==> src/rtl/sprite_banner_anim.sv <==
// Banner sprite locator with slide-in / blink / steady animation.
// Three-stage pixel pipeline aligned to a synchronous glyph ROM.
module sprite_banner_anim #(
  parameter int SPR_W         = 90,
  parameter int SPR_H         = 16,
  parameter int SCALE_LOG2    = 0,
  parameter int START_Y       = 0,
  parameter int STEP          = 4,
  parameter int BLINK_PERIOD  = 15,
  parameter int BLINK_TOGGLES = 6,
  localparam int AW = (SPR_H > 1) ? $clog2(SPR_H) : 1
) (
  input  logic             clk,
  input  logic             rst_n,
  input  logic [9:0]       beam_x,
  input  logic [9:0]       beam_y,
  input  logic             frame_tick,
  input  logic             enable,
  input  logic [9:0]       org_x,
  input  logic [9:0]       tgt_y,
  output logic [AW-1:0]    rom_addr,
  input  logic [SPR_W-1:0] rom_data,
  output logic             visible,
  output logic             busy
);

  localparam logic [1:0] IDLE   = 2'd0;
  localparam logic [1:0] SLIDE  = 2'd1;
  localparam logic [1:0] BLINK  = 2'd2;
  localparam logic [1:0] STEADY = 2'd3;

  localparam int EW = SPR_W << SCALE_LOG2;
  localparam int EH = SPR_H << SCALE_LOG2;
  localparam int CW = (SPR_W > 1) ? $clog2(SPR_W) : 1;
  localparam int BW = (BLINK_PERIOD > 1) ? $clog2(BLINK_PERIOD) : 1;
  localparam int TW = $clog2(BLINK_TOGGLES + 1);

  logic [1:0]    state, state_nxt;
  logic [9:0]    cur_y, cur_y_nxt;
  logic [BW-1:0] blink_cnt, blink_cnt_nxt;
  logic [TW-1:0] tog_cnt, tog_cnt_nxt;
  logic          phase, phase_nxt;
  logic [10:0]   slide_sum;
  logic [9:0]    slide_y;

  // Slide target clamps in 11 bits so a large STEP near the bottom cannot wrap.
  assign slide_sum = {1'b0, cur_y} + 11'(STEP);
  assign slide_y   = (slide_sum >= {1'b0, tgt_y}) ? tgt_y : slide_sum[9:0];

  always_comb begin
    state_nxt     = state;
    cur_y_nxt     = cur_y;
    blink_cnt_nxt = blink_cnt;
    tog_cnt_nxt   = tog_cnt;
    phase_nxt     = phase;
    if (!enable) begin
      state_nxt = IDLE;
    end else begin
      case (state)
        IDLE: begin
          state_nxt = SLIDE;
          cur_y_nxt = 10'(START_Y);
          phase_nxt = 1'b1;
        end
        SLIDE: begin
          if (frame_tick) begin
            cur_y_nxt = slide_y;
            if (slide_y == tgt_y) begin
              state_nxt     = BLINK;
              blink_cnt_nxt = '0;
              tog_cnt_nxt   = '0;
            end
          end
        end
        BLINK: begin
          if (frame_tick) begin
            if (blink_cnt == BW'(BLINK_PERIOD - 1)) begin
              blink_cnt_nxt = '0;
              tog_cnt_nxt   = tog_cnt + 1'b1;
              if (tog_cnt == TW'(BLINK_TOGGLES - 1)) begin
                state_nxt = STEADY;
                phase_nxt = 1'b1;
              end else begin
                phase_nxt = ~phase;
              end
            end else begin
              blink_cnt_nxt = blink_cnt + 1'b1;
            end
          end
        end
        default: begin
          phase_nxt = 1'b1;
        end
      endcase
    end
  end

  always_ff @(posedge clk or negedge rst_n) begin
    if (!rst_n) begin
      state     <= IDLE;
      cur_y     <= 10'(START_Y);
      blink_cnt <= '0;
      tog_cnt   <= '0;
      phase     <= 1'b1;
      busy      <= 1'b0;
    end else begin
      state     <= state_nxt;
      cur_y     <= cur_y_nxt;
      blink_cnt <= blink_cnt_nxt;
      tog_cnt   <= tog_cnt_nxt;
      phase     <= phase_nxt;
      busy      <= (state_nxt == SLIDE) || (state_nxt == BLINK);
    end
  end

  logic [10:0]   x_lo, x_hi, y_lo, y_hi;
  logic          hit_c;
  logic [CW-1:0] col_c;
  logic [AW-1:0] addr_c;

  // Box edges in 11 bits: a sprite running past column/row 1023 clips instead of wrapping.
  assign x_lo   = {1'b0, org_x};
  assign x_hi   = x_lo + 11'(EW);
  assign y_lo   = {1'b0, cur_y};
  assign y_hi   = y_lo + 11'(EH);
  assign hit_c  = ({1'b0, beam_x} >= x_lo) && ({1'b0, beam_x} < x_hi) &&
                  ({1'b0, beam_y} >= y_lo) && ({1'b0, beam_y} < y_hi);
  assign col_c  = CW'((beam_x - org_x) >> SCALE_LOG2);
  assign addr_c = AW'((beam_y - cur_y) >> SCALE_LOG2);

  logic          hit1, hit2, en1, en2;
  logic [CW-1:0] col1, col2;
  logic          col_ok;
  logic [CW-1:0] bit_idx;

  // ROM words are MSB-first, so column 0 maps to bit SPR_W-1.
  always_comb begin
    col_ok  = {1'b0, col2} < (CW + 1)'(SPR_W);
    bit_idx = col_ok ? (CW'(SPR_W - 1) - col2) : '0;
  end

  always_ff @(posedge clk or negedge rst_n) begin
    if (!rst_n) begin
      hit1     <= 1'b0;
      en1      <= 1'b0;
      col1     <= '0;
      rom_addr <= '0;
      hit2     <= 1'b0;
      en2      <= 1'b0;
      col2     <= '0;
      visible  <= 1'b0;
    end else begin
      hit1 <= hit_c;
      en1  <= (state != IDLE) && phase;
      col1 <= col_c;
      if (hit_c) begin
        rom_addr <= addr_c;
      end
      hit2    <= hit1;
      en2     <= en1;
      col2    <= col1;
      visible <= hit2 && en2 && col_ok && rom_data[bit_idx];
    end
  end

endmodule

==> config.mk <==
export PLATFORM = asap7
export DESIGN_NAME = sprite_banner_anim
export DESIGN_NICKNAME = d
export VERILOG_FILES = /design/src/rtl/sprite_banner_anim.sv
export SDC_FILE = /design/constraint.sdc
export NUM_CORES = 1
export LEC_CHECK = 0
export BUFFER_PORTS_ARGS = -buffer_cell BUFx2_ASAP7_75t_R
export CAP_MARGIN = 20
export CORE_UTILIZATION = 59
export CORNER = BC
export DETAILED_ROUTE_END_ITERATION = 8
export PLACE_DENSITY = 0.95
export SYNTH_ARGS = -nofsm -noshare
export SYNTH_HDL_FRONTEND = slang
export SYNTH_SLANG_ARGS = --single-unit
==> constraint.sdc <==
# times in ps, capacitances in fF
create_clock -name clk -period 590 [get_ports clk]
set_clock_uncertainty 10 [all_clocks]
set_input_delay 0 -clock clk [delete_from_list [all_inputs] [get_ports clk]]
set_output_delay 0 -clock clk [all_outputs]
set_load 3 [all_outputs]
# Word level (Yosys, flattened, before mapping)
# Index checks and enable logic that the tools add are counted.
totals:
  word_cells: 85
  output_inout_bits: 6
  regBits: 44
  input_bits: 134
op_classes:
  bitwise_logic: 2
  n_addsub: 8
  n_eq_ne: 11
  reduce_logical: 16
  n_mux: 27
  order_cmp: 7
ops:
  columns: ["op", "n"]
  rows:
  - ["$lt 10x11->1", 2]
  - ["$ge 10x10->1", 2]
  - ["$mux 10", 2]
  - ["$pmux 10 s2", 1]
  - ["$mux 4", 4]
  - ["$mux 2", 6]
  - ["$mux 3", 4]
  - ["$add 10x3->11 const B", 1]
  - ["$add 10x5->11 const B", 1]
  - ["$add 10x7->11 const B", 1]
  - ["$ge 11x10->1", 1]
  - ["$eq 10x10->1", 1]
  - ["$lt 7x8->1 const B", 1]
  - ["$ne 2x2->1 const B", 4]
  - ["$pmux 4 s2", 1]
  - ["$bmux 1 s7", 1]
  - ["$logic_and 1x1->1", 7]
  - ["$lt 7x7->1 const B", 1]
  - ["$mux 7", 1]
  - ["$sub 7x7->7", 1]
  - ["$sub 7x7->7 const A", 1]
  - ["$pmux 2 s3", 1]
  - ["$pmux 3 s2", 1]
  - ["$reduce_and 6->1", 1]
  - ["16 further kinds", 24]

# Logic depth before layout (Yosys ltp)
# Gate-level depths: netlist of the first run.
depth:
  word_depth: 10
  depth_mapped: 13
  depth_no_buf: 13

# Worst setup path before layout of the first run
# Ideal clock, no wire load.
synth_path:
  path_type: "flip-flop to flip-flop"
  start: "reg cur_y[6]"
  end: "reg cur_y[9]"
  path_stages_with_launch: 12
  arrival_time_ps: 292.7
  slack_ps: 272.6
  synth_period_minus_slack_ps: 317.4
  n_path_buf: 1
  path_cell_list: "DFFASRHQNx1 > BUFx6f > OR4x2 > OR3x1 > INVx2 > FAx1 > AO221x1 > OR3x1 > OA21x2 > NOR3x2 > AO32x1 > AO22x2"
synth_between:
  elab_chain_cells: 5
synth_lines:
  columns: ["item", "line", "source"]
  rows:
  - ["start, declared", "39", "logic [9:0] cur_y, cur_y_nxt;"]
  - ["start signal, assigned", "101", "cur_y <= 10'(START_Y);"]
  - ["start signal, assigned", "108", "cur_y <= cur_y_nxt;"]
  - ["$add 10x3->11 *", "47", "assign slide_sum = {1'b0, cur_y} + 11'(STEP);"]
  - ["$ge 11x10->1", "48", "assign slide_y = (slide_sum >= {1'b0, tgt_y}) ? tgt_y : slide_sum[9:0];"]
  - ["$mux 10 *", "48", null]
  - ["$mux 10 *", "66", "if (frame_tick) begin"]
  - ["$pmux 10 s2 *", "59", "case (state)"]
# Mark *: on every way between the ends. The rest lies on a longest branch, timed or not. The select of a mux whose other input is x is not followed.
# A chain may end at the register's enable or synchronous reset.

# Final worst setup path of the first run
layout_path:
  start: "reg col2[2]"
  end: "reg visible"
layout_between:
  elab_chain_cells: 5
layout_lines:
  columns: ["item", "line", "source"]
  rows:
  - ["start, declared", "132", "logic [CW-1:0] col1, col2;"]
  - ["start signal, assigned", "161", "col2 <= col1;"]
  - ["$sub 7x7->7 / $lt 7x7->1 (equally long branches)", "139, 138", null]
  - ["$mux 7", "139", "bit_idx = col_ok ? (CW'(SPR_W - 1) - col2) : '0;"]
  - ["$bmux 1 s7", "162", "visible <= hit2 && en2 && col_ok && rom_data[bit_idx];"]
  - ["$mux 1 (implied by the code)", "162", null]
  - ["$logic_and 1x1->1 *", "162", null]
  - ["end signal, assigned", "162", null]
  - ["end, declared", "23", "output logic visible,"]
# Marked as above.

==> results of run 1 <==
-- where the power goes --
group          switching [mW]  total (mW)  leakage (nW)  internal [mW]
Sequential             0.0333       0.157          4.98          0.124
Clock                  0.0414      0.0653         0.576         0.0239
Combinational           0.177       0.385          43.5          0.208
Total                   0.251       0.607          49.1          0.356
-- placed cells by master (no fill, tap or decap), types with 9 or more instances in the layout --
cell	instances
BUFx2	222
INVx1	77
AO21x1	73
OA21x2	51
DFFASRHQNx1	44
TIEHIx1	44
AND2x2	41
AND3x1	35
OR3x1	32
XNOR2x2	16
OR2x2	16
MAJx2	15
AO221x1	15
NAND2x1	13
AO32x1	13
NOR2x1	11
OA211x2	11
OR4x1	9
-- worst max-delay path: stages (launching register included) --
cell and delay [ps]:
DFFASRHQNx1 66, AO211x2 40, AO21x1 67, NAND2x1 69, AND2x2 32, OA21x2 16
OA211x2 21, OR3x1 21, AO33x2 29, OA211x2 22
-- cells by family after synthesis --
group	Yosys count	share of synthesized area, %
simple gates	170	22.96
compound gates	205	33.41
buf+inv	105	8.337
other cells	1	0.06397
fa+ha+maj	21	4.670
xor+xnor	26	6.162
flops	44	24.39
-- how the worst min path moves through the flow --
| stage | startpoint | end | slack (ps) | cells past startpoint |
|---|---|---|---|---|
| global route | tgt_y[4] | cur_y[4] | 1 | 5 |
| detailed placement | beam_x[1] | col1[1] | 5 | 2 |
| finish | beam_x[8] | hit1 | 0.7 | 4 |
| floorplan | rst_n | phase | -36 | 0 |
| global placement | tgt_y[1] | cur_y[1] | 5 | 2 |
| CTS | beam_x[8] | hit1 | 0.8 | 4 |
-- Yosys cell counts, drive strengths merged (2+ instances only) --
library cell,n
AOI221,2
OAI22,5
AND2,42
AO31,2
AO21,73
AND3,35
XNOR2,19
AOI21,8
BUF,27
OR2,16
NOR2,12
OA21,51
OR5,2
FA,6
OR4,10
INV,78
DFFASRHQN,44
AO221,15
AO211,2
OAI21,7
AO22,7
AO32,13
OA211,11
OR3,32
XOR2,7
AND4,3
NAND2,13
OA22,2
OA222,2
NOR3,3
AOI211,2
MAJ,15
-- through the flow --
step / std cells / worst slack [ps]
floorplan: 615 / 272.6
global placement: 806 / 205.2
detailed placement: 806 / 198.5
CTS: 897 / 195.0
global route: 897 / 182.6
finish: 897 / 187.4
-- area by class of cell --
class                   instances  area share [%]
well taps                      78           2.605
clock buffers                   5          0.5845
repair buffers                223           18.64
multi-input cells             422           52.64
clock inverters                 3          0.3006
inverters                      78           3.925
flip-flops and latches         44           19.10
tie cells                      44           2.204
-- per-layer routing --
layer,part of all wire (%),up-vias
M5,7.7,0
M7,0,-
M4,14,146
M1,-,2468
M3,52,656
M6,0,0
M2,26,3411
-- state kept, by name (all words and copies together) (netlist names) --
register,count
hit2,1
blink_cnt,4
en2,1
tog_cnt,3
phase,1
col2,7
rom_addr,4
en1,1
col1,7
visible,1
hit1,1
cur_y,10
busy,1
state,2
-- repair_timing --
item / CTS / global route
gates resized for setup: 0 / 0
endpoints found under the hold margin: 75 / 0
hold buffers: 83 / 0
==> impl_metrics.toml, run 1 <==
[yosys]
avgSynthCellArea_um2 = 0.1195
ys.flop_type = "DFFASRHQNx1"
postSynth.asyncResetShare_pct = 100.0
syn-cell-area_um2 = 68.38
synth-seq-cells = 44
yosysTopAreaCell = "DFFASRHQNx1"
synth_area_leaders = "DFFASRHQNx1 (24%), AO21x1 (9.3%), OA21x2 (7.6%)"
yosysUniqueCellTypes = 47
synth_top_area_share_pct = 24.39
yosysSeqAreaShare_pct = 24.39
ys_warn_count = 1
syn_inst = 572

[cts]
clkSinkCount = 44
clock_path_buffers = 2
cts_tree = "built"
htreeDepth = 2
clkLatencyLatePin_ps = 44
clkTransAtPathRegs_ps = 21
cts_buffers = 5
clock-root-buffer = "BUFx4"
postCtsSetupRepairBufs = 0

[timing]
hold_viol_final = 0
fin_crit_ps = 402.6
fmax_mhz = 2484
slew-limit-headroom_pct = 55.97
whs_ps = 0.6893
rsz0062_at_grt = "false"
final_max_slew_viol_count = 0
final.setup.tns_ps = 0
setup_viol = 0
fin_crit_sh_pct = 68.23
worst_pin_slew_ps = 140.9

[setup_path]
rr_endpoint = "visible"
worstPathRequired_ps = 620
rr_worst_depth = 9
critPathKind = "reg2reg"
cp-endpoint = "visible"
setup.worst_path.start = "col2[2]"
endpoint_kind = "flop"
cp_max_fo = 24
critPathArrivalTime_ps = 433
reg2reg_slack_ps = 187
r2r-start = "col2[2]"
worst_setup_path_start_kind = "flop"

[floorplanning]
dieArea_um2 = 162.9
num_io_pins = 140
initial_core_util_pct = 60.74
fp.dieH_um = 12.77
die_x_um = 12.77
core_um2 = 112.6
rows = 39

[global_routing]
top_usage_layer = "M3"
grt_use_m4_pct = 3.036
grt_pass1_wl_um = 2871
grt_use_total_pct = 13.18
use_m3_pct = 29.09
m2_usage_pct = 25.96
grt_max_degree = 44
grt.overflow.total = 0
grt_pass1_vias = 6356

[routing]
m3_length_um = 939
ant_nets = 0
via_count = 6681
wirelength_um = 1795
drt-m2-wl_um = 470
post_drt_wl_per_cell_um = 2.001
firstDrtPassIters = 4
wl_m4_um = 246
drc = 0
vias_per_cell = 7.448
drt_iter0_drc = 216

[final_layout]
design_area_um2 = 87.31
drive_gt1_share_pct = 49.57
antenna_cells = 0
num-fill-cells = 522
ff_latch_area_um2 = 16.68
final_nets = 958
area_growth_pct = 27.68
multiInputGateArea_um2 = 45.96
fin_util_pct = 77.54

[pwr]
pwr_density_cell_nw_per_um2 = 6955
total_power_mw = 0.6072
vdd_ir_drop_max_uv = 5390
p_leak_nw = 49.07

[placed_design]
numPortBuffers = 139
place_area_um2 = 80.48
dp.final_hpwl_um = 1267
routabilityCongestion = 0.5742

[run]
maxCapViolCount = 0

[run_status]
outcome = "complete, no violations"

[hold_path]
hold_class = "in2reg"
Power figures use the tool's default switching activity.
==> run 2: changes to the inputs <==
--- a/config.mk
+++ b/config.mk
@@ -7,10 +7,10 @@
 export LEC_CHECK = 0
 export BUFFER_PORTS_ARGS = -buffer_cell BUFx2_ASAP7_75t_R
 export CAP_MARGIN = 20
-export CORE_UTILIZATION = 59
+export CORE_UTILIZATION = 55
 export CORNER = BC
 export DETAILED_ROUTE_END_ITERATION = 8
-export PLACE_DENSITY = 0.95
+export PLACE_DENSITY = 0.94
 export SYNTH_ARGS = -nofsm -noshare
 export SYNTH_HDL_FRONTEND = slang
 export SYNTH_SLANG_ARGS = --single-unit
==> constraint.sdc (replaced) <==
# times in ps, capacitances in fF
create_clock -name clk -period 400 [get_ports clk]
set_clock_uncertainty 10 [all_clocks]
set_input_delay 0 -clock clk [delete_from_list [all_inputs] [get_ports clk]]
set_output_delay 0 -clock clk [all_outputs]
set_load 3 [all_outputs]
==> impl_metrics.toml, run 2 (same netlist as run 1, synthesis figures left out) <==
[placed_design]
routabilityCongestion = 0.5839
numPortBuffers = 139
pre_cts_ws_ps = 56.65
place_area_um2 = 80.86
dp.final_hpwl_um = 1280
place_inst = 813

[routing]
drc = 0
via_count = 6581
wirelength_um = 1766
ant_nets = 0
firstDrtPassIters = 4
vias_per_cell = 7.288
post_drt_wl_per_cell_um = 1.956
drt_iter0_drc = 116

[cts]
clkLatencyLatePin_ps = 45
clock_path_buffers = 2
clkTransAtPathRegs_ps = 22
clock-root-buffer = "BUFx4"
clkSinkCount = 44
cts_tree = "built"
cts_buffers = 5
htreeDepth = 2
ctsResizeCount = 0

[final_layout]
instances_no_fill = 903
final_nets = 960
antenna_cells = 0
most-common-layout-cells = "BUFx2 (221), INVx1 (77), AO21x1 (73)"
num-fill-cells = 561
multiInputGateArea_um2 = 45.96
area_growth_pct = 28.25
drive_gt1_share_pct = 49.70
largest_reg_flops = 10
layout_commonest_cell = "BUFx2"
largest-register = "cur_y"
design_area_um2 = 87.70
top_regs = "cur_y (10), col1 (7), col2 (7)"
ff_latch_area_um2 = 16.68
fin_util_pct = 71.22

[setup_path]
critPathKind = "reg2reg"
cp_slowest_cell = "DFFASRHQNx1"
rr_endpoint = "cur_y[9]"
rr_worst_depth = 11
worstPathRequired_ps = 421
cp_max_fo = 8
cpMostUsedCell = "OR3x1"
worst_setup_path_start_kind = "flop"
reg2reg_slack_ps = 38
slowest_delay_ps = 60
crit_chain = "OR4x2, OR3x1, INVx2, FAx1, AO221x1, OR3x1, OA21x2, NOR3x2, AO32x1, BUFx2, AO22x2"
critPathArrivalTime_ps = 382
r2r-start = "cur_y[5]"
endpoint_kind = "flop"

[timing]
rsz0062_at_grt = "false"
fin_crit_ps = 361.9
slew-limit-headroom_pct = 51.52
final.setup.tns_ps = 0
fin_ws_ps = 38.06
hold_viol_final = 0
final_max_slew_viol_count = 0
whs_ps = 0.8663
worst_pin_slew_ps = 155.1
setup_viol = 0
fmax_mhz = 2763
fin_crit_sh_pct = 90.49

[run]
maxCapViolCount = 0

[floorplanning]
fp.dieH_um = 13.15
num_io_pins = 140
core_um2 = 123.1
rows = 41
dieArea_um2 = 172.9
die_x_um = 13.15
initial_core_util_pct = 55.53

[pwr]
total_power_mw = 0.9041
p_leak_nw = 49.37
pwr_density_cell_nw_per_um2 = 10310
vdd_ir_drop_max_uv = 8217

[global_routing]
grt_use_m4_pct = 2.589
use_m3_pct = 25.92
top_usage_layer = "M3"
grt_use_total_pct = 12.18
grt_pass1_wl_um = 2840
grt.overflow.total = 0
grt_max_degree = 44
grt_pass1_vias = 6511
m2_usage_pct = 23.98

[hold_path]
hold_class = "in2reg"
min_delay_worst_endpoint = "hit1"
hold_path_depth = 4
hold_start = "beam_x[8]"

[run_status]
outcome = "complete, no violations"
## run 2: changes by cell type in the layout (fill, tap and decap cells not counted), sizes merged
| cell | change |
|---|---|
| INV | -1 |
| BUF | +3 |
## run 2: cell type report
type	instances	share of cell area, %
clock buffer	6	0.7814
clock inverter	2	0.1995
inverter	78	3.907
multi-input combinational	422	52.40
sequential	44	19.02
tap	82	2.727
tie	44	2.195
timing repair buffer	225	18.77
## run 2: per-layer routing
layer  part of all wire, %  routed length, µm
M2                      29                508
M3                      51                896
M4                      11                197
M5                     9.3                164
M6                       0                  0
M7                       0                  0
## run 2: repair_timing
item | 4_1_cts | 5_1_grt
endpoints found under the hold margin | 75 | 1
setup buffers | 0 | 0
hold buffers | 81 | 1
## run 2: where the power goes
group	switching (mW)	total [mW]	internal, mW
Sequential	0.0420	0.224	0.183
Combinational	0.267	0.576	0.309
Clock	0.0592	0.104	0.0445
Total	0.368	0.904	0.536
## run 2: worst max-delay path: cells and delay by family, from the launching register on
kind	cells	cell delay, ps
AND/OR/NAND/NOR	4	122
AO/OA/AOI/OAI	4	95
flip-flops	1	60
adder cells (fa/ha/maj)	1	30
buffers and inverters	2	27
## run 2: how the worst max path moves through the flow
| stage | slack [ps] | cells past startpoint | startpoint | endpoint |
|---|---|---|---|---|
| 6_report | 38 | 11 | cur_y[5] | cur_y[9] |
| 3_5_place_dp | 57 | 9 | col2[2] | visible |
| 4_1_cts | 48 | 12 | cur_y[2] | rom_addr[1] |
| 3_3_place_gp | 60 | 9 | col2[2] | visible |
| 2_1_floorplan | 83 | 11 | cur_y[6] | cur_y[9] |
| 5_1_grt | 31 | 12 | cur_y[2] | rom_addr[1] |
==> run 3: changes to the inputs <==
--- a/config.mk
+++ b/config.mk
@@ -5,6 +5,7 @@
 export SDC_FILE = /design/constraint.sdc
 export NUM_CORES = 1
 export LEC_CHECK = 0
+export ABC_AREA = 0
 export BUFFER_PORTS_ARGS = -buffer_cell BUFx2_ASAP7_75t_R
 export CAP_MARGIN = 20
 export CORE_UTILIZATION = 55
==> constraint.sdc (replaced) <==
# times in ps, capacitances in fF
create_clock -name clk -period 400 [get_ports clk]
set_clock_uncertainty 10 [all_clocks]
set_input_delay 40 -clock clk [delete_from_list [all_inputs] [get_ports clk]]
set_output_delay 40 -clock clk [all_outputs]
set_load 3 [all_outputs]
==> impl_metrics.toml, run 3 (same netlist as run 1, synthesis figures left out) <==
[pwr]
vdd_ir_drop_max_uv = 6524
p_leak_nw = 45.86
pwr_density_cell_nw_per_um2 = 10520
total_power_mw = 0.8654

[hold_path]
hold_class = "in2reg"

[run_status]
outcome = "complete, no violations"

[timing]
final.setup.tns_ps = 0
fin_crit_ps = 344.2
rsz0062_at_grt = "false"
fmax_mhz = 2906
hold_viol_final = 0
final_max_slew_viol_count = 0
setup_viol = 0
fin_crit_sh_pct = 86.04
slew-limit-headroom_pct = 52.85
worst_pin_slew_ps = 150.9

[global_routing]
grt_use_total_pct = 10.96
grt_pass1_vias = 5993
grt_pass1_wl_um = 2584
grt.overflow.total = 0
grt_max_degree = 45

[routing]
drt_iter0_drc = 212
firstDrtPassIters = 4
ant_nets = 0
m3_length_um = 792
drt-m2-wl_um = 477
vias_per_cell = 7.370
drc = 0
via_count = 6088
post_drt_wl_per_cell_um = 1.904
wl_m4_um = 170
wirelength_um = 1573

[final_layout]
area_growth_pct = 20.28
final_nets = 883
drive_gt1_share_pct = 44.49
antenna_cells = 0
ff_latch_area_um2 = 16.68
multiInputGateArea_um2 = 45.96
most-common-layout-cells = "BUFx2 (144), INVx1 (77), AO21x1 (73)"
largest_reg_flops = 10
num-fill-cells = 628
largest-register = "cur_y"
layout_commonest_cell = "BUFx2"
top_regs = "cur_y (10), col1 (7), col2 (7)"
design_area_um2 = 82.25

[cts]
clock-root-buffer = "BUFx4"
cts_hold_buffers = 3
postCtsSetupRepairBufs = 0
clock_path_buffers = 2
ctsResizeCount = 0
clkTransAtPathRegs_ps = 21
cts_buffers = 5
clkSinkCount = 44
clkLatencyLatePin_ps = 44
cts_tree = "built"
htreeDepth = 2

[setup_path]
critPathKind = "reg2reg"
endpoint_kind = "flop"
worst_setup_path_start_kind = "flop"
critPathArrivalTime_ps = 365
cp_max_fo = 9
worstPathRequired_ps = 421

[floorplanning]
rows = 41
initial_core_util_pct = 55.53
num_io_pins = 140
core_um2 = 123.1
dieArea_um2 = 172.9
fp.dieH_um = 13.15
die_x_um = 13.15

[run]
maxCapViolCount = 0

[placed_design]
numPortBuffers = 139
place_area_um2 = 80.86
dp.final_hpwl_um = 1299
routabilityCongestion = 0.5884
==> run 3: worst paths after layout <==
path / start / endpoint / slack (ps) / cells after the start
worst max-delay path: cur_y[2] / rom_addr[0] / 56 / 11
worst min-delay path: enable / state[0] / 3 / 2
worst max register to register: cur_y[2] / rom_addr[0] / 56 / 11
worst min register to register: en1 / en2 / 21 / 1
max in group asynchronous: rst_n / phase / 316 / 1
min in group asynchronous: rst_n / cur_y[1] / 8 / 1
==> run 3: critical path: stages, from the launching register on <==
cell and delay, ps:
DFFASRHQNx1 65, INVx1 32, FAx1 34, MAJx2 26, MAJx2 18, OA21x2 15
AO221x1 15, OA21x2 17, AOI221x1 11, OR5x1 49, NOR2x2 17, OA21x2 19
==> run 3: power breakdown <==
group	total [mW]	switching, mW	internal [mW]
combinational	0.544	0.255	0.289
clock	0.0981	0.0618	0.0363
sequential	0.224	0.0412	0.182
==> run 3: routing by layer <==
layer / GRT usage [%] / vias to the layer above / share of wire (%)
M5: 5.699 / 0 / 8.4
M2: 22.95 / 3168 / 30
M1: - / 2319 / -
M4: 2.385 / 116 / 11
M7: 0 / - / 0
M3: 22.58 / 485 / 50
M6: 0 / 0 / 0
==> run 3: layout make-up <==
cell class,count,area share [%]
multi-input cells,422,55.88
inverters,78,4.166
repair buffers,148,13.19
well taps,82,2.907
clock inverters,3,0.6205
tie cells,44,2.340
clock buffers,5,0.6205
flip-flops and latches,44,20.28
==> run 3: per-stage QoR <==
stage                     utilization [%]  worst slack (ps)  cells  hold slack [ps]
after global placement              65.66             67.73    813            21.14
after floorplan                         -             82.60    615            4.208
after detailed placement            65.66             60.72    813            21.25
after global routing                66.79             49.35    826            1.696
after CTS                           66.67             59.51    824           0.7096
final                               66.79             55.83    826            2.678
